## src/rtl/mem_arb_pkg.sv

```systemverilog
// mem_arb_pkg: shared types and constants for mem_port_arbiter.
//   arb_state_e : arbiter FSM states
//   mid_t       : master id (0 = CPU, 1 = DMA/debug loader)
//   MAX_RAM_LAT : largest supported RAM latency
//   lat_cnt_t   : latency down-counter type, sized from MAX_RAM_LAT
package mem_arb_pkg;

   typedef enum logic {ARB_IDLE, ARB_ACCESS} arb_state_e;

   typedef logic mid_t;

   localparam int MAX_RAM_LAT = 4;
   // The counter only ever holds RAM_LAT-1, so values 0..MAX_RAM_LAT-1 suffice
   localparam int LAT_CNT_W   = (MAX_RAM_LAT > 1) ? $clog2(MAX_RAM_LAT) : 1;

   typedef logic [LAT_CNT_W-1:0] lat_cnt_t;

endpackage

```

## src/rtl/mem_port_arbiter_if.sv

```systemverilog
// mem_port_arbiter_if: request/response bundle for the two requesters plus the
// RAM port.
//   slave  : arbiter side (takes requests, drives gnt/rvalid/rdata and RAM port)
//   master : requester + RAM-model side
// Optional: MEM_ARB_LOCK_EN adds m0_lock / m1_lock.
interface mem_port_arbiter_if #(
   parameter int ADDR_W = 32,
   parameter int DATA_W = 32
);
   logic              m0_req, m0_we, m0_signed_ext, m0_gnt, m0_rvalid;
   logic [ADDR_W-1:0] m0_addr;
   logic [1:0]        m0_mask;
   logic [DATA_W-1:0] m0_wdata, m0_rdata;

   logic              m1_req, m1_we, m1_signed_ext, m1_gnt, m1_rvalid;
   logic [ADDR_W-1:0] m1_addr;
   logic [1:0]        m1_mask;
   logic [DATA_W-1:0] m1_wdata, m1_rdata;

`ifdef MEM_ARB_LOCK_EN
   logic              m0_lock, m1_lock;
`endif

   logic              ram_we, ram_signed_ext;
   logic [ADDR_W-1:0] ram_addr;
   logic [1:0]        ram_mask;
   logic [DATA_W-1:0] ram_wdata, ram_rdata;

   modport slave (
`ifdef MEM_ARB_LOCK_EN
      input  m0_lock, m1_lock,
`endif
      input  m0_req, m0_we, m0_addr, m0_mask, m0_signed_ext, m0_wdata,
      input  m1_req, m1_we, m1_addr, m1_mask, m1_signed_ext, m1_wdata,
      output m0_gnt, m0_rvalid, m0_rdata,
      output m1_gnt, m1_rvalid, m1_rdata,
      output ram_we, ram_addr, ram_mask, ram_signed_ext, ram_wdata,
      input  ram_rdata
   );

   modport master (
`ifdef MEM_ARB_LOCK_EN
      output m0_lock, m1_lock,
`endif
      output m0_req, m0_we, m0_addr, m0_mask, m0_signed_ext, m0_wdata,
      output m1_req, m1_we, m1_addr, m1_mask, m1_signed_ext, m1_wdata,
      input  m0_gnt, m0_rvalid, m0_rdata,
      input  m1_gnt, m1_rvalid, m1_rdata,
      input  ram_we, ram_addr, ram_mask, ram_signed_ext, ram_wdata,
      output ram_rdata
   );

endinterface

```

## src/rtl/rr_arbiter2.sv

```systemverilog
// rr_arbiter2: combinational two-way round-robin picker.
//   req[1:0] : request vector
//   last_gnt : master granted most recently (stored by the parent)
//   lock     : (MEM_ARB_LOCK_EN) ownership held by `owner`
//   owner    : (MEM_ARB_LOCK_EN) current owner id
//   gnt[1:0] : one-hot grant, zero when nothing eligible requests
module rr_arbiter2
   import mem_arb_pkg::*;
(
   input  logic [1:0] req,
   input  mid_t       last_gnt,
`ifdef MEM_ARB_LOCK_EN
   input  logic       lock,
   input  mid_t       owner,
`endif
   output logic [1:0] gnt
);

   logic [1:0] elig;

   always_comb begin
      elig = req;
`ifdef MEM_ARB_LOCK_EN
      // While locked, only the owner is eligible
      if (lock) elig = req & (owner ? 2'b10 : 2'b01);
`endif
      gnt = elig;
      // Tie: the master not served last wins
      if (elig == 2'b11) gnt = last_gnt ? 2'b01 : 2'b10;
   end

endmodule

```

## src/rtl/mem_port_arbiter.sv

```systemverilog
// mem_port_arbiter: shares one RAM port between the CPU (m0) and a DMA/debug
// loader (m1). One transaction at a time, held on the RAM for RAM_LAT cycles,
// completion (read data or write ack) returned to the owner as an rvalid pulse.
//   clk, reset : clock, asynchronous active-low reset
//   bus        : mem_port_arbiter_if.slave (requests, gnt/rvalid/rdata, RAM port)
// Parameters: RAM_LAT (1..MAX_RAM_LAT), ADDR_W, DATA_W.
// Optional: MEM_ARB_LOCK_EN enables locked (exclusive) ownership sequences.
module mem_port_arbiter
   import mem_arb_pkg::*;
#(
   parameter int RAM_LAT = 1,
   parameter int ADDR_W  = 32,
   parameter int DATA_W  = 32
) (
   input  logic clk,
   input  logic reset,
   mem_port_arbiter_if.slave bus
);

   localparam lat_cnt_t LAT_INIT = lat_cnt_t'(RAM_LAT - 1);

   arb_state_e              state_q, state_d;
   lat_cnt_t                lat_cnt_q, lat_cnt_d;
   mid_t                    owner_q, owner_d;
   mid_t                    last_gnt_q, last_gnt_d;
   logic                    we_q, we_d;
   logic                    ram_we_q, ram_we_d;
   logic [ADDR_W-1:0]       addr_q, addr_d;
   logic [1:0]              mask_q, mask_d;
   logic                    sext_q, sext_d;
   logic [DATA_W-1:0]       wdata_q, wdata_d;
   logic [1:0]              rvalid_q, rvalid_d;
   logic [1:0][DATA_W-1:0]  rdata_q, rdata_d;
`ifdef MEM_ARB_LOCK_EN
   logic                    lock_q, lock_d;
`endif

   logic [1:0] gnt_vec;
   mid_t       win;

   rr_arbiter2 u_rr (
      .req      ({bus.m1_req, bus.m0_req}),
      .last_gnt (last_gnt_q),
`ifdef MEM_ARB_LOCK_EN
      .lock     (lock_q),
      .owner    (owner_q),
`endif
      .gnt      (gnt_vec)
   );

   assign win = gnt_vec[1];

   // Grant only in IDLE; gated by reset so nothing is offered while held in reset
   assign bus.m0_gnt = reset && (state_q == ARB_IDLE) && gnt_vec[0];
   assign bus.m1_gnt = reset && (state_q == ARB_IDLE) && gnt_vec[1];

   assign bus.ram_we         = ram_we_q;
   assign bus.ram_addr       = addr_q;
   assign bus.ram_mask       = mask_q;
   assign bus.ram_signed_ext = sext_q;
   assign bus.ram_wdata      = wdata_q;
   assign bus.m0_rvalid      = rvalid_q[0];
   assign bus.m1_rvalid      = rvalid_q[1];
   assign bus.m0_rdata       = rdata_q[0];
   assign bus.m1_rdata       = rdata_q[1];

   always_comb begin
      state_d    = state_q;
      lat_cnt_d  = lat_cnt_q;
      owner_d    = owner_q;
      last_gnt_d = last_gnt_q;
      we_d       = we_q;
      addr_d     = addr_q;
      mask_d     = mask_q;
      sext_d     = sext_q;
      wdata_d    = wdata_q;
      rdata_d    = rdata_q;
      rvalid_d   = 2'b00;
      ram_we_d   = 1'b0;
`ifdef MEM_ARB_LOCK_EN
      lock_d     = lock_q;
`endif
      case (state_q)
         ARB_IDLE: begin
            if (gnt_vec != 2'b00) begin
               owner_d    = win;
               last_gnt_d = win;
               we_d       = win ? bus.m1_we          : bus.m0_we;
               addr_d     = win ? bus.m1_addr        : bus.m0_addr;
               mask_d     = win ? bus.m1_mask        : bus.m0_mask;
               sext_d     = win ? bus.m1_signed_ext  : bus.m0_signed_ext;
               wdata_d    = win ? bus.m1_wdata       : bus.m0_wdata;
               // Write strobe only for the first ACCESS cycle
               ram_we_d   = win ? bus.m1_we          : bus.m0_we;
               lat_cnt_d  = LAT_INIT;
               state_d    = ARB_ACCESS;
`ifdef MEM_ARB_LOCK_EN
               // Unlocked owner request ends the sequence
               lock_d     = win ? bus.m1_lock : bus.m0_lock;
`endif
            end
         end
         ARB_ACCESS: begin
            if (lat_cnt_q == '0) begin
               rdata_d[owner_q]  = we_q ? '0 : bus.ram_rdata;
               rvalid_d[owner_q] = 1'b1;
               state_d           = ARB_IDLE;
            end else begin
               lat_cnt_d = lat_cnt_q - 1'b1;
            end
         end
         default: state_d = ARB_IDLE;
      endcase
   end

   always_ff @(posedge clk or negedge reset) begin
      if (!reset) begin
         state_q    <= ARB_IDLE;
         lat_cnt_q  <= '0;
         owner_q    <= 1'b0;
         last_gnt_q <= 1'b1;
         we_q       <= 1'b0;
         ram_we_q   <= 1'b0;
         addr_q     <= '0;
         mask_q     <= '0;
         sext_q     <= 1'b0;
         wdata_q    <= '0;
         rvalid_q   <= '0;
         rdata_q    <= '0;
`ifdef MEM_ARB_LOCK_EN
         lock_q     <= 1'b0;
`endif
      end else begin
         state_q    <= state_d;
         lat_cnt_q  <= lat_cnt_d;
         owner_q    <= owner_d;
         last_gnt_q <= last_gnt_d;
         we_q       <= we_d;
         ram_we_q   <= ram_we_d;
         addr_q     <= addr_d;
         mask_q     <= mask_d;
         sext_q     <= sext_d;
         wdata_q    <= wdata_d;
         rvalid_q   <= rvalid_d;
         rdata_q    <= rdata_d;
`ifdef MEM_ARB_LOCK_EN
         lock_q     <= lock_d;
`endif
      end
   end

endmodule

```

## src/flat_wrapper.sv

```systemverilog
// flat-port wrapper written by rule: the top's interface ports become plain ports
module mem_port_arbiter_flat import mem_arb_pkg::*;
#(
   parameter int RAM_LAT = 1,
   parameter int ADDR_W  = 32,
   parameter int DATA_W  = 32
)
  (clk, reset, bus_m0_req, bus_m0_we, bus_m0_addr, bus_m0_mask, bus_m0_signed_ext, bus_m0_wdata, bus_m1_req, bus_m1_we, bus_m1_addr, bus_m1_mask, bus_m1_signed_ext, bus_m1_wdata, bus_m0_gnt, bus_m0_rvalid, bus_m0_rdata, bus_m1_gnt, bus_m1_rvalid, bus_m1_rdata, bus_ram_we, bus_ram_addr, bus_ram_mask, bus_ram_signed_ext, bus_ram_wdata, bus_ram_rdata);
  mem_port_arbiter_if #(.ADDR_W(ADDR_W), .DATA_W(DATA_W)) bus_i ();
  input  logic clk;
  input  logic reset;
  input wire logic [$bits(bus_i.m0_req)-1:0] bus_m0_req;
  input wire logic [$bits(bus_i.m0_we)-1:0] bus_m0_we;
  input wire logic [$bits(bus_i.m0_addr)-1:0] bus_m0_addr;
  input wire logic [$bits(bus_i.m0_mask)-1:0] bus_m0_mask;
  input wire logic [$bits(bus_i.m0_signed_ext)-1:0] bus_m0_signed_ext;
  input wire logic [$bits(bus_i.m0_wdata)-1:0] bus_m0_wdata;
  input wire logic [$bits(bus_i.m1_req)-1:0] bus_m1_req;
  input wire logic [$bits(bus_i.m1_we)-1:0] bus_m1_we;
  input wire logic [$bits(bus_i.m1_addr)-1:0] bus_m1_addr;
  input wire logic [$bits(bus_i.m1_mask)-1:0] bus_m1_mask;
  input wire logic [$bits(bus_i.m1_signed_ext)-1:0] bus_m1_signed_ext;
  input wire logic [$bits(bus_i.m1_wdata)-1:0] bus_m1_wdata;
  output wire logic [$bits(bus_i.m0_gnt)-1:0] bus_m0_gnt;
  output wire logic [$bits(bus_i.m0_rvalid)-1:0] bus_m0_rvalid;
  output wire logic [$bits(bus_i.m0_rdata)-1:0] bus_m0_rdata;
  output wire logic [$bits(bus_i.m1_gnt)-1:0] bus_m1_gnt;
  output wire logic [$bits(bus_i.m1_rvalid)-1:0] bus_m1_rvalid;
  output wire logic [$bits(bus_i.m1_rdata)-1:0] bus_m1_rdata;
  output wire logic [$bits(bus_i.ram_we)-1:0] bus_ram_we;
  output wire logic [$bits(bus_i.ram_addr)-1:0] bus_ram_addr;
  output wire logic [$bits(bus_i.ram_mask)-1:0] bus_ram_mask;
  output wire logic [$bits(bus_i.ram_signed_ext)-1:0] bus_ram_signed_ext;
  output wire logic [$bits(bus_i.ram_wdata)-1:0] bus_ram_wdata;
  input wire logic [$bits(bus_i.ram_rdata)-1:0] bus_ram_rdata;
  assign bus_i.m0_req = bus_m0_req;
  assign bus_i.m0_we = bus_m0_we;
  assign bus_i.m0_addr = bus_m0_addr;
  assign bus_i.m0_mask = bus_m0_mask;
  assign bus_i.m0_signed_ext = bus_m0_signed_ext;
  assign bus_i.m0_wdata = bus_m0_wdata;
  assign bus_i.m1_req = bus_m1_req;
  assign bus_i.m1_we = bus_m1_we;
  assign bus_i.m1_addr = bus_m1_addr;
  assign bus_i.m1_mask = bus_m1_mask;
  assign bus_i.m1_signed_ext = bus_m1_signed_ext;
  assign bus_i.m1_wdata = bus_m1_wdata;
  assign bus_m0_gnt = bus_i.m0_gnt;
  assign bus_m0_rvalid = bus_i.m0_rvalid;
  assign bus_m0_rdata = bus_i.m0_rdata;
  assign bus_m1_gnt = bus_i.m1_gnt;
  assign bus_m1_rvalid = bus_i.m1_rvalid;
  assign bus_m1_rdata = bus_i.m1_rdata;
  assign bus_ram_we = bus_i.ram_we;
  assign bus_ram_addr = bus_i.ram_addr;
  assign bus_ram_mask = bus_i.ram_mask;
  assign bus_ram_signed_ext = bus_i.ram_signed_ext;
  assign bus_ram_wdata = bus_i.ram_wdata;
  assign bus_i.ram_rdata = bus_ram_rdata;
  mem_port_arbiter #(.RAM_LAT(RAM_LAT), .ADDR_W(ADDR_W), .DATA_W(DATA_W)) u_core (.clk(clk), .reset(reset), .bus(bus_i));
endmodule
```

## config.mk

```make
export PLATFORM = ihp-sg13g2
export DESIGN_NAME = mem_port_arbiter_flat
export DESIGN_NICKNAME = d
export VERILOG_FILES = /design/src/rtl/mem_arb_pkg.sv /design/src/rtl/mem_port_arbiter_if.sv /design/src/rtl/rr_arbiter2.sv /design/src/rtl/mem_port_arbiter.sv /design/src/flat_wrapper.sv
export SDC_FILE = /design/constraint.sdc
export NUM_CORES = 1
export LEC_CHECK = 0
export ABC_AREA = 1
export BUFFER_PORTS_ARGS = -buffer_cell sg13g2_buf_2
export CAP_MARGIN = 25
export CORE_ASPECT_RATIO = 1.4
export CORE_MARGIN = 24
export CORE_UTILIZATION = 50
export CTS_CLUSTER_DIAMETER = 30
export DETAILED_ROUTE_END_ITERATION = 10
export PLACE_DENSITY = 0.91
export SLEW_MARGIN = 25
export SYNTH_ARGS = -nofsm -noshare
export SYNTH_HDL_FRONTEND = slang
export SYNTH_SLANG_ARGS = --single-unit
```

## constraint.sdc

```tcl
create_clock -name clk -period 2.2 [get_ports clk]
set_clock_uncertainty 0.05 [all_clocks]
set_input_delay 0.44 -clock clk [delete_from_list [all_inputs] [get_ports clk]]
set_output_delay 0.44 -clock clk [all_outputs]
set_load 0.1 [all_outputs]
```

# --- Yosys cells after proc, flatten, opt, wreduce, memory -nomap -nowiden ---
# Index checks and enable logic that the tools add are counted.
totals:
  register_bits: 140
  word_cells: 52
  out_inout_bits: 136
  in_bits: 172
op_classes:
  eq_ne: 3
  muxes: 23
  bitwise_logic: 1
  reduce_logical: 9
  magnitude_cmp: 2
  n_addsub: 1
op_table:
  columns: ["cell", "count"]
  rows:
  - ["32-bit 2-to-1 mux", 4]
  - ["64-bit bitwise mux", 1]
  - ["32-bit demux with 1-bit select", 1]
  - ["2-bit 2-to-1 mux", 7]
  - ["1-bit 2-to-1 mux", 7]
  - ["2-bit AND reduction", 3]
  - ["1-bit logical AND", 4]
  - ["2-bit inequality test (second input constant)", 2]
  - ["2-bit one-hot mux with 2 select lines", 1]
  - ["2-bit equality test (second input constant)", 1]
  - ["2-bit zero test", 1]
  - ["1-bit by 2-bit less-than comparator with 1-bit output (second input constant)", 1]
  - ["1-bit one-hot mux with 2 select lines", 1]
  - ["2-bit nonzero test", 1]
  - ["2-bit by 1-bit subtractor with 2-bit output (second input constant)", 1]
  - ["1-bit demux with 1-bit select", 1]
  - ["1-bit >= comparator (second input constant)", 1]
  - ["1-bit NOT", 1]

# --- Logic depth before layout (Yosys ltp) ---
# Gate-level depths: netlist of run 1.
logic_depth:
  depth_word: 6
  mapped_depth: 7
  depth_no_buf: 5

# --- Hierarchy ---
# A second synthesis of run 1 with hierarchy kept.
unflattened:
  hier_cells: 863
  hier_area_um2: 13359.4
modules_own_cells:
  columns: ["module", "cells_each", "area_each_um2", "n_inst", "seq_area_each_um2"]
  rows:
  - ["mem_port_arbiter", 858, 13301.4, 1, 6858.4]
  - ["rr_arbiter2", 5, 58.1, 1, 0.0]

# --- Least setup slack after synthesis of run 1 ---
# OpenSTA, ideal clock, no wires.
synth_path:
  path_kind: "input to output"
  from: "input port bus_m1_req"
  to: "output port bus_m0_gnt"
  t_required_ns: 1.710
  t_arrival_ns: 1.421
  path_stages: 6
  setup_slack_ns: 0.289
  n_path_buf: 3
  cell_sequence: "nand2_1 > buf_8 > buf_8 > buf_4 > nand2_1 > nor2_1"
synth_between:
  elab_chain_len: 3
synth_rtl:
  columns: ["item", "line", "rtl"]
  rows:
  - ["start, declared", "flat_wrapper.sv:18", "input wire logic [$bits(bus_i.m1_req)-1:0] bus_m1_req;"]
  - ["2-bit equality test", "rr_arbiter2.sv:29", "if (elig == 2'b11) gnt = last_gnt ? 2'b01 : 2'b10;"]
  - ["2-bit 2-to-1 mux", "rr_arbiter2.sv:29", null]
  - ["1-bit logical AND", "mem_port_arbiter.sv:54", "assign bus.m0_gnt = reset && (state_q == ARB_IDLE) && gnt_vec[0];"]
  - ["end, declared", "flat_wrapper.sv:24", "output wire logic [$bits(bus_i.m0_gnt)-1:0] bus_m0_gnt;"]
# Every way passes these cells.

# --- Final worst setup path of run 1 ---
layout_path:
  from: "register u_core.state_q"
  to: "output port bus_m1_gnt"
layout_between:
  elab_chain_len: 3
layout_rtl:
  columns: ["item", "line", "rtl"]
  rows:
  - ["start, declared", "mem_port_arbiter.sv:22", "arb_state_e state_q, state_d;"]
  - ["start signal, assigned", "mem_port_arbiter.sv:134", "state_q <= state_d;"]
  - ["1-bit NOT (no source line)", null, null]
  - ["1-bit logical AND (2 in a row)", "mem_port_arbiter.sv:55", "assign bus.m1_gnt = reset && (state_q == ARB_IDLE) && gnt_vec[1];"]
  - ["end, declared", "flat_wrapper.sv:27", "output wire logic [$bits(bus_i.m1_gnt)-1:0] bus_m1_gnt;"]
# Every way passes these cells.

==> results.tsv, run 1 <==
metric	value	unit
status	complete, but fails checks	
failing checks	max-fanout violations	
vias	6979	
Worst slew margin	85.2	%
wl on Metal2	18.4	mm
DR WL Metal3	16.4	mm
Crit path largest cell delay	270	ps
critical path fanouts, max	8	
Unique masters post-synth	16	
GR Overflow Total	0	
syn_nets	916	
CORE AREA	0.0250	mm2
CP dominant cell by count	nor2_1	
CTS tree	done	
GRT Util Overall	11.0	%
Final Hold Viols	0	
Antenna Cells	0	
placed insts	1094	
synthesis-to-finish area growth	31.4	%
#FFs+latches synth	140	
initial antenna violation count	0	
WL Metal4	1.34	mm
max cap viols	0	
CTS buffer count	49	
predominant post-synthesis flop cell	dfrbpq_1	
Slew @ Worst Pin	371	ps
Starting Density	51.2	%
Worst-path clk slew	30	ps
Period minus WS final	1830	ps
syn avg cell area	17.2	um2
Finished Layout Cells	1155	
Finish-stage setup viols	0	
Synth area leaders	dfrbpq_1, nand3_1, nand2_2	
Top Layer Used	Metal4	
vias per cell	6.04	
Setup TNS Final	0	ps
Die W	183	um
ANT nets after route	0	
wire per inst	31.3	um
Clock Latency Late Sink	360	ps
R2R setup slack	620	ps
nets@finish	1317	
leading area contributor after synthesis	dfrbpq_1	
# IOs	308	
finished layout cell area	0.0168	mm2
Clock Path Buffers	3	
Startpoint Class	register	
sequential-to-total area share from yosys stat	53.6	%
# Taps	0	
CP arrival	1340	ps
pin count of the biggest net entering global routing	17	
Core Rows	49	
postcts setup bufs	0	
crit-path cells	nor2_1, nand2_1, nor2_1, buf_2	
Synth top area share	53.6	%
Max Clock Freq	0.545	GHz
FILL cells	1156	
Area after DPL	0.0153	mm2
pwr dens	908	mW/mm2
share of layout cells above drive strength 1	37.1	%
DP HPWL	29.1	mm
WS Path Type	register to primary output	
Gates resized, CTS repair	0	
cells after synthesis	744	
most frequent cells in the layout	nand3_1, buf_2, dfrbpq_1, buf_1, nand2_1	
Hold Crit Class	input pin to register	
max-fanout violation count	1	
DR iter-0 viols	488	
fin. max-slew vios	0	
final wirelength	36.2	mm
most common cell after layout, fill and taps aside	nand3_1	
global-route wire length before repair	53.2	mm
VDD IR max	14800	uV
# hold bufs at CTS	0	
Chip Height	237	um
critical path endpoint category	primary output	
RSZ-0062 raised after global routing	no	
Sink Count	140	
Clock H-tree levels	5	
root buffer cell	buf_8	
Mapped Area	0.0128	mm2
vias in the first global route	7078	
CP max-delay cell	nor2_1	
DRT Pass-1 Iters	5	
Crit path required time	1710	ps
die area	0.0435	mm2
period utilization	83.4	%
Residual DRC	0	
YS warnings	1	
RePlAce Congestion	0.613	
Pleak	651	nW
I/O Buffers	307	
[path summary, 6_finish.rpt]
| path | from | endpoint | cells after the start |
|---|---|---|---|
| worst max-delay path | u_core.state_q$_DFF_PN0_ | bus_m1_gnt | 4 |
| worst min-delay path | bus_m1_addr[28] | u_core.bus.ram_addr[28]$_DFFE_PN0P_ | 3 |
| worst max register to register | u_core.owner_q$_DFFE_PN0P_ | u_core.bus.m1_rdata[18]$_DFFE_PN0P_ | 6 |
| worst min register to register | u_core.bus.m1_rdata[30]$_DFFE_PN0P_ | u_core.bus.m1_rdata[30]$_DFFE_PN0P_ | 2 |
| max in group asynchronous | reset | u_core.bus.m1_rdata[26]$_DFFE_PN0P_ | 5 |
| min in group asynchronous | reset | u_core.bus.ram_wdata[14]$_DFFE_PN0P_ | 1 |
[critical path: cells and delay by family (launching register included)]
family,cells,cell delay [ps]
buffers and inverters,1,240
flip-flops,1,240
AND/OR/NAND/NOR,3,510
[power breakdown]
part | switching (mW) | total [mW] | internal (mW)
Combinational | 5.35 | 6.72 | 1.37
Clock | 0.946 | 3.12 | 2.17
Sequential | 0.441 | 5.43 | 4.99
[state kept, by name, summed over array words and instances (netlist names), 2 cells and up]
signal,cells
u_core.bus.m0_rdata,32
u_core.bus.m1_rdata,32
u_core.bus.ram_addr,32
u_core.bus.ram_mask,2
u_core.bus.ram_wdata,32
u_core.lat_cnt_q,2
u_core.rvalid_q,2
[metrics by stage]
step                worst slack (ps)  power (mW)  hold slack, ps  util [%]
floorplan                        289        10.9             237         -
global route                     233        15.8             206      67.3
finish                           366        15.3             219      67.3
global placement                 540        12.0             231      61.1
detailed placement               498        12.1             233      61.1
CTS                              375        15.3             195      67.3
[cells by family after synthesis]
kind of cell	after synthesis	share of synthesized area (%)
buffers and inverters	84	9.87
AND/OR/NAND/NOR	517	36.3
flip-flops	140	53.6
AO/OA/AOI/OAI	3	0.213
[final cells by class]
cell class                      instances  area, um2  area share [%]
Clock buffer                           49       1500            8.94
Clock inverter                         12       65.3           0.388
Inverter                               10       65.3           0.388
Multi-Input combinational cell        520       4680            27.8
Sequential cell                       140       6860            40.8
Timing Repair Buffer                  424       3650            21.7
[cells in the mapped netlist, types with 3 or more instances]
master / n
buf_1: 6
buf_16: 6
buf_2: 35
buf_4: 8
buf_8: 19
dfrbpq_1: 140
inv_1: 8
nand2_1: 79
nand2_2: 59
nand3_1: 338
nor2_1: 4
nor2_2: 3
nor2b_1: 32
o21ai_1: 3
[per-layer routing]
layer	global-route usage [%]	up-vias
Metal5	0	-
Metal4	0.283	0
Metal3	17.2	212
Metal2	27.9	3298
Metal1	-	3469
(Power assumes the default switching activity.)
==> inputs of run 2 (changes only) <==
- clock period: 2.2 -> 1.9 ns (I/O delays scaled with it)
==> run 2 against run 1 <==
The run still ends with max-fanout violations unresolved. Power rose by 16%. Largest cell class unchanged. Largest power group unchanged. Worst hold slack got worse by 60 ps. Clock power rose by 14%.
==> results.tsv, run 2 (synthesized netlist as in run 1, its figures left out) <==
metric	value	unit	change
Antenna Cells	0		unchanged
Gates resized, CTS repair	0		unchanged
ANT nets after route	0		unchanged
setup ws final	245	ps	-121 ps
final wirelength	35.9	mm	-0.68%
DR WL Metal3	16.4	mm	+0.29%
Startpoint Class	register		
GRT Util Overall	11.0	%	about the same
period utilization	87.1	%	
# IOs	308		unchanged
Pleak	637	nW	-2.1%
FILL cells	1195		+3.4%
postcts setup bufs	0		unchanged
DR iter-0 viols	572		+17%
CP arrival	1230	ps	-110 ps
Tot Pwr	17.7	mW	+16%
Worst slew margin	87.9	%	+2.7 points
Crit path required time	1470	ps	-240 ps
Period minus WS final	1660	ps	
wl on Metal2	18.2	mm	-1.4%
DRT Pass-1 Iters	5		unchanged
VDD IR max	18900	uV	+28%
RSZ-0062 raised after global routing	no		
GR Overflow Total	0		unchanged
status	complete, but fails checks		
DP HPWL	29.7	mm	+2.3%
vias	6953		-0.37%
nets@finish	1328		+0.84%
fin. max-slew vios	0		unchanged
die area	0.0435	mm2	unchanged
Clock Path Buffers	3		unchanged
pin count of the biggest net entering global routing	17		unchanged
Die W	183	um	unchanged
Residual DRC	0		unchanged
WL Metal4	1.31	mm	-2.3%
Clock H-tree levels	5		unchanged
max cap viols	0		unchanged
most frequent cells in the layout	nand3_1, buf_2, dfrbpq_1, buf_1, nand2_1		
I/O Buffers	307		unchanged
initial antenna violation count	0		unchanged
Worst Reg-to-Reg Cells	6		unchanged
Sink Count	140		unchanged
Final Util	67.8	%	+0.51 points
# Taps	0		unchanged
critical path fanouts, max	7		-1
CTS tree	done		
global-route wire length before repair	53.0	mm	-0.46%
Chip Height	237	um	unchanged
synthesis-to-finish area growth	32.4	%	
CTS buffer count	49		unchanged
Hold Path Stages	3		unchanged
Hold Crit Class	input pin to register		
# hold bufs at CTS	0		unchanged
max-fanout violation count	1		unchanged
Reg area	0.00686	mm2	unchanged
Clock Latency Late Sink	360	ps	about the same
wire per inst	30.8	um	-1.6%
Setup TNS Final	0	ps	unchanged
share of layout cells above drive strength 1	36.5	%	-0.52 points
CORE AREA	0.0250	mm2	unchanged
critical path endpoint category	primary output		
root buffer cell	buf_8		
vias per cell	5.96		-1.3%
Starting Density	51.2	%	unchanged
RePlAce Congestion	0.617		+0.67%
Finish-stage setup viols	0		unchanged
pwr dens	1040	mW/mm2	+15%
WS Path Type	register to primary output		
Max Clock Freq	0.604	GHz	
most common cell after layout, fill and taps aside	nand3_1		
Final Hold Viols	0		unchanged
Worst-path clk slew	20	ps	about the same
vias in the first global route	7121		+0.61%
dpl ws	370	ps	-128 ps
multi-input logic area	0.00468	mm2	unchanged
Core Rows	49		unchanged
Slew @ Worst Pin	303	ps	-68.0 ps
failing checks	max-fanout violations		
run 2: where the power goes:
part	switching [mW]	internal [mW]
clock	1.06	2.51
sequential	0.500	5.78
combinational	6.20	1.61
total	7.77	9.90
run 2: path summary, 6_finish.rpt:
check                                                       endpoint  slack, ps                           startpoint
worst max-delay path                                      bus_m0_gnt        240             u_core.state_q$_DFF_PN0_
worst min-delay path             u_core.bus.ram_addr[11]$_DFFE_PN0P_        160                      bus_m1_addr[11]
worst max register to register   u_core.bus.ram_wdata[7]$_DFFE_PN0P_        580             u_core.state_q$_DFF_PN0_
worst min register to register   u_core.bus.m0_rdata[19]$_DFFE_PN0P_        240  u_core.bus.m0_rdata[19]$_DFFE_PN0P_
max in group asynchronous         u_core.bus.m1_rdata[3]$_DFFE_PN0P_        830                                reset
min in group asynchronous       u_core.bus.ram_wdata[12]$_DFFE_PN0P_        380                                reset
run 2: worst max-delay path: stages, from the launching register on:
cell	delay [ps]
dfrbpq_1	250
nor2_2	190
nand2_1	120
nor2_1	70
buf_2	230
run 2: per-layer routing:
metal	global-route usage, %	part of all wire [%]
Metal2	27.4	51
Metal4	0.304	3.7
Metal5	0	0.0056
Metal3	17.5	46
run 2: area by class of cell:
class / instances / share of cell area, %
Clock buffer: 49 / 8.87
Clock inverter: 12 / 0.385
Inverter: 10 / 0.385
Multi-Input combinational cell: 520 / 27.6
Sequential cell: 140 / 40.5
Timing Repair Buffer: 435 / 22.3
run 2: through the flow:
stage / cells / hold WS (ps) / instance area (um2)
global route: 1166 / 140 / 16900
finish: 1166 / 160 / 16900
CTS: 1166 / 138 / 16900
global placement: 1105 / 231 / 15400
detailed placement: 1105 / 235 / 15400
floorplan: 744 / 237 / 12800
==> inputs of run 3 (changes only) <==
- ABC_CLOCK_PERIOD_IN_PS: default -> 1900
- CORE_MARGIN: 24 -> default
==> run 3 against run 2 <==
The flow still finishes with violations (max-fanout violations). Fmax increased by 1.3%. Final area decreased by 0.24%. Sequential power increased by 0.6%. First-iteration DRC count decreased by 21%. Die area decreased by 12%. Worst hold slack improved by 4.2 ps. Power increased by 0.36%. Clock-buffer cell count unchanged. Setup slack improved by 22 ps. Critical path type unchanged.
==> results.tsv, run 3 (synthesized netlist as in run 1, its figures left out) <==
metric	value	unit	change
Max Clock Freq	0.612	GHz	+1.3%
wire per inst	30.3	um	-1.7%
Clock Latency Late Sink	360	ps	about the same
Finish-stage setup viols	0		unchanged
Slew @ Worst Pin	544	ps	+240 ps
placed insts	1102		-0.27%
root buffer cell	buf_8		
WL Metal4	1.64	mm	+25%
RSZ-0062 raised after global routing	no		
pwr dens	1050	mW/mm2	+0.60%
Pleak	649	nW	+1.8%
max-fanout violation count	1		unchanged
Finished Layout Cells	1163		-0.26%
max cap viols	0		unchanged
I/O Buffers	307		unchanged
hold endpoint	u_core.bus.ram_wdata[3]$_DFFE_PN0P_		
final wirelength	35.2	mm	-2.0%
Startpoint Class	register		
Crit path required time	1470	ps	about the same
Worst slew margin	78.3	%	-9.6 points
Hold Crit Class	input pin to register		
CTS buffer count	49		unchanged
pin count of the biggest net entering global routing	17		unchanged
most common cell after layout, fill and taps aside	nand3_1		
# Taps	0		unchanged
share of layout cells above drive strength 1	36.8	%	+0.27 points
postcts setup bufs	0		unchanged
critical path endpoint category	primary output		
Core Rows	49		unchanged
R2R setup slack	470	ps	-110 ps
fin. max-slew vios	0		unchanged
Reg-to-Reg Start	u_core.state_q$_DFF_PN0_		
initial antenna violation count	0		unchanged
die area	0.0382	mm2	-12%
synthesis-to-finish area growth	32.1	%	
Hold Path Stages	3		unchanged
Gates resized, CTS repair	0		unchanged
status	complete, but fails checks		
DP HPWL	27.9	mm	-6.2%
Setup TNS Final	0	ps	unchanged
Residual DRC	0		unchanged
failing checks	max-fanout violations		
RePlAce Congestion	0.658		+6.6%
CTS tree	done		
VDD IR max	25200	uV	+33%
Die W	170	um	-7.1%
Sink Count	140		unchanged
critical path fanouts, max	5		-2
DR iter-0 viols	453		-21%
CORE AREA	0.0250	mm2	unchanged
Final Hold Viols	0		unchanged
Starting Density	51.2	%	unchanged
WS Path Type	register to primary output		
Worst-path clk slew	20	ps	about the same
global-route wire length before repair	52.9	mm	-0.22%
most frequent cells in the layout	nand3_1, buf_2, dfrbpq_1, buf_1, nand2_1		
Period minus WS final	1630	ps	-21.5 ps
DR WL Metal3	15.9	mm	-3.5%
vias in the first global route	7224		+1.4%
DRT Pass-1 Iters	5		unchanged
GRT Util Overall	12.2	%	+1.2 points
Worst Reg-to-Reg Cells	6		unchanged
CP arrival	1200	ps	-30 ps
vias per cell	6.03		+1.2%
GR Overflow Total	0		unchanged
period utilization	86.0	%	-1.1 points
Reg2Reg Capture Point	u_core.bus.m1_rdata[14]$_DFFE_PN0P_		
vias	7015		+0.89%
# IOs	308		unchanged
Chip Height	224	um	-5.5%
ANT nets after route	0		unchanged
Antenna Cells	0		unchanged
Clock Path Buffers	3		unchanged
Hold Startpoint	bus_m1_wdata[3]		
wl on Metal2	17.7	mm	-2.7%
# hold bufs at CTS	0		unchanged
Clock H-tree levels	5		unchanged
nets@finish	1325		-0.23%
==> run 3: cell count changes in the layout (fill, tap and decap cells not counted) <==
cell / delta
buf_8: +1
buf_16: -1
buf_2: +2
buf_1: -5
==> run 3: power breakdown <==
part	internal, mW	switching, mW
combinational	1.61	6.21
clock	2.51	1.08
sequential	5.78	0.538
==> run 3: how the worst max path moves through the flow <==
stage          slack [ps]                     start                                  end  cells after the start
2_1_floorplan         110                bus_m1_req                           bus_m0_gnt                      6
3_3_place_gp          460                bus_m1_req  u_core.bus.ram_addr[16]$_DFFE_PN0P_                      8
3_5_place_dp          390                bus_m1_req   u_core.bus.ram_addr[7]$_DFFE_PN0P_                      8
4_1_cts               250  u_core.state_q$_DFF_PN0_                           bus_m1_gnt                      4
5_1_grt               140  u_core.state_q$_DFF_PN0_                           bus_m1_gnt                      4
6_report              270  u_core.state_q$_DFF_PN0_                           bus_m1_gnt                      4
==> run 3: final cells by class <==
class / instances / area (um2)
Clock buffer: 49 / 1500
Clock inverter: 12 / 65.3
Fill cell: 1165 / 8070
Inverter: 10 / 65.3
Multi-Input combinational cell: 520 / 4680
Sequential cell: 140 / 6860
Timing Repair Buffer: 432 / 3740
==> run 3: worst max-delay path, cell delays in order (launching register included) <==
cell      delay, ps
dfrbpq_1        240
nor2_1          200
nand2_1         140
nor2_1          120
buf_8           140
==> run 3: stage by stage <==
step	power, mW	setup WS, ps	hold slack, ps	util, %	instance area, um2
2_1_floorplan	12.6	109	237	-	12800
3_3_place_gp	13.9	464	231	61.4	15300
3_5_place_dp	14.1	391	235	61.4	15300
4_1_cts	17.8	255	143	67.7	16900
5_1_grt	18.4	144	144	67.7	16900
6_report	17.7	266	164	67.7	16900
==> run 3: routing by layer <==
layer / track usage [%] / vias up / part of all wire (%)
Metal1: - / 3498 / -
Metal2: 29.7 / 3254 / 50
Metal3: 19.4 / 261 / 45
Metal4: 0.763 / 2 / 4.7
Metal5: 0 / - / 0.054
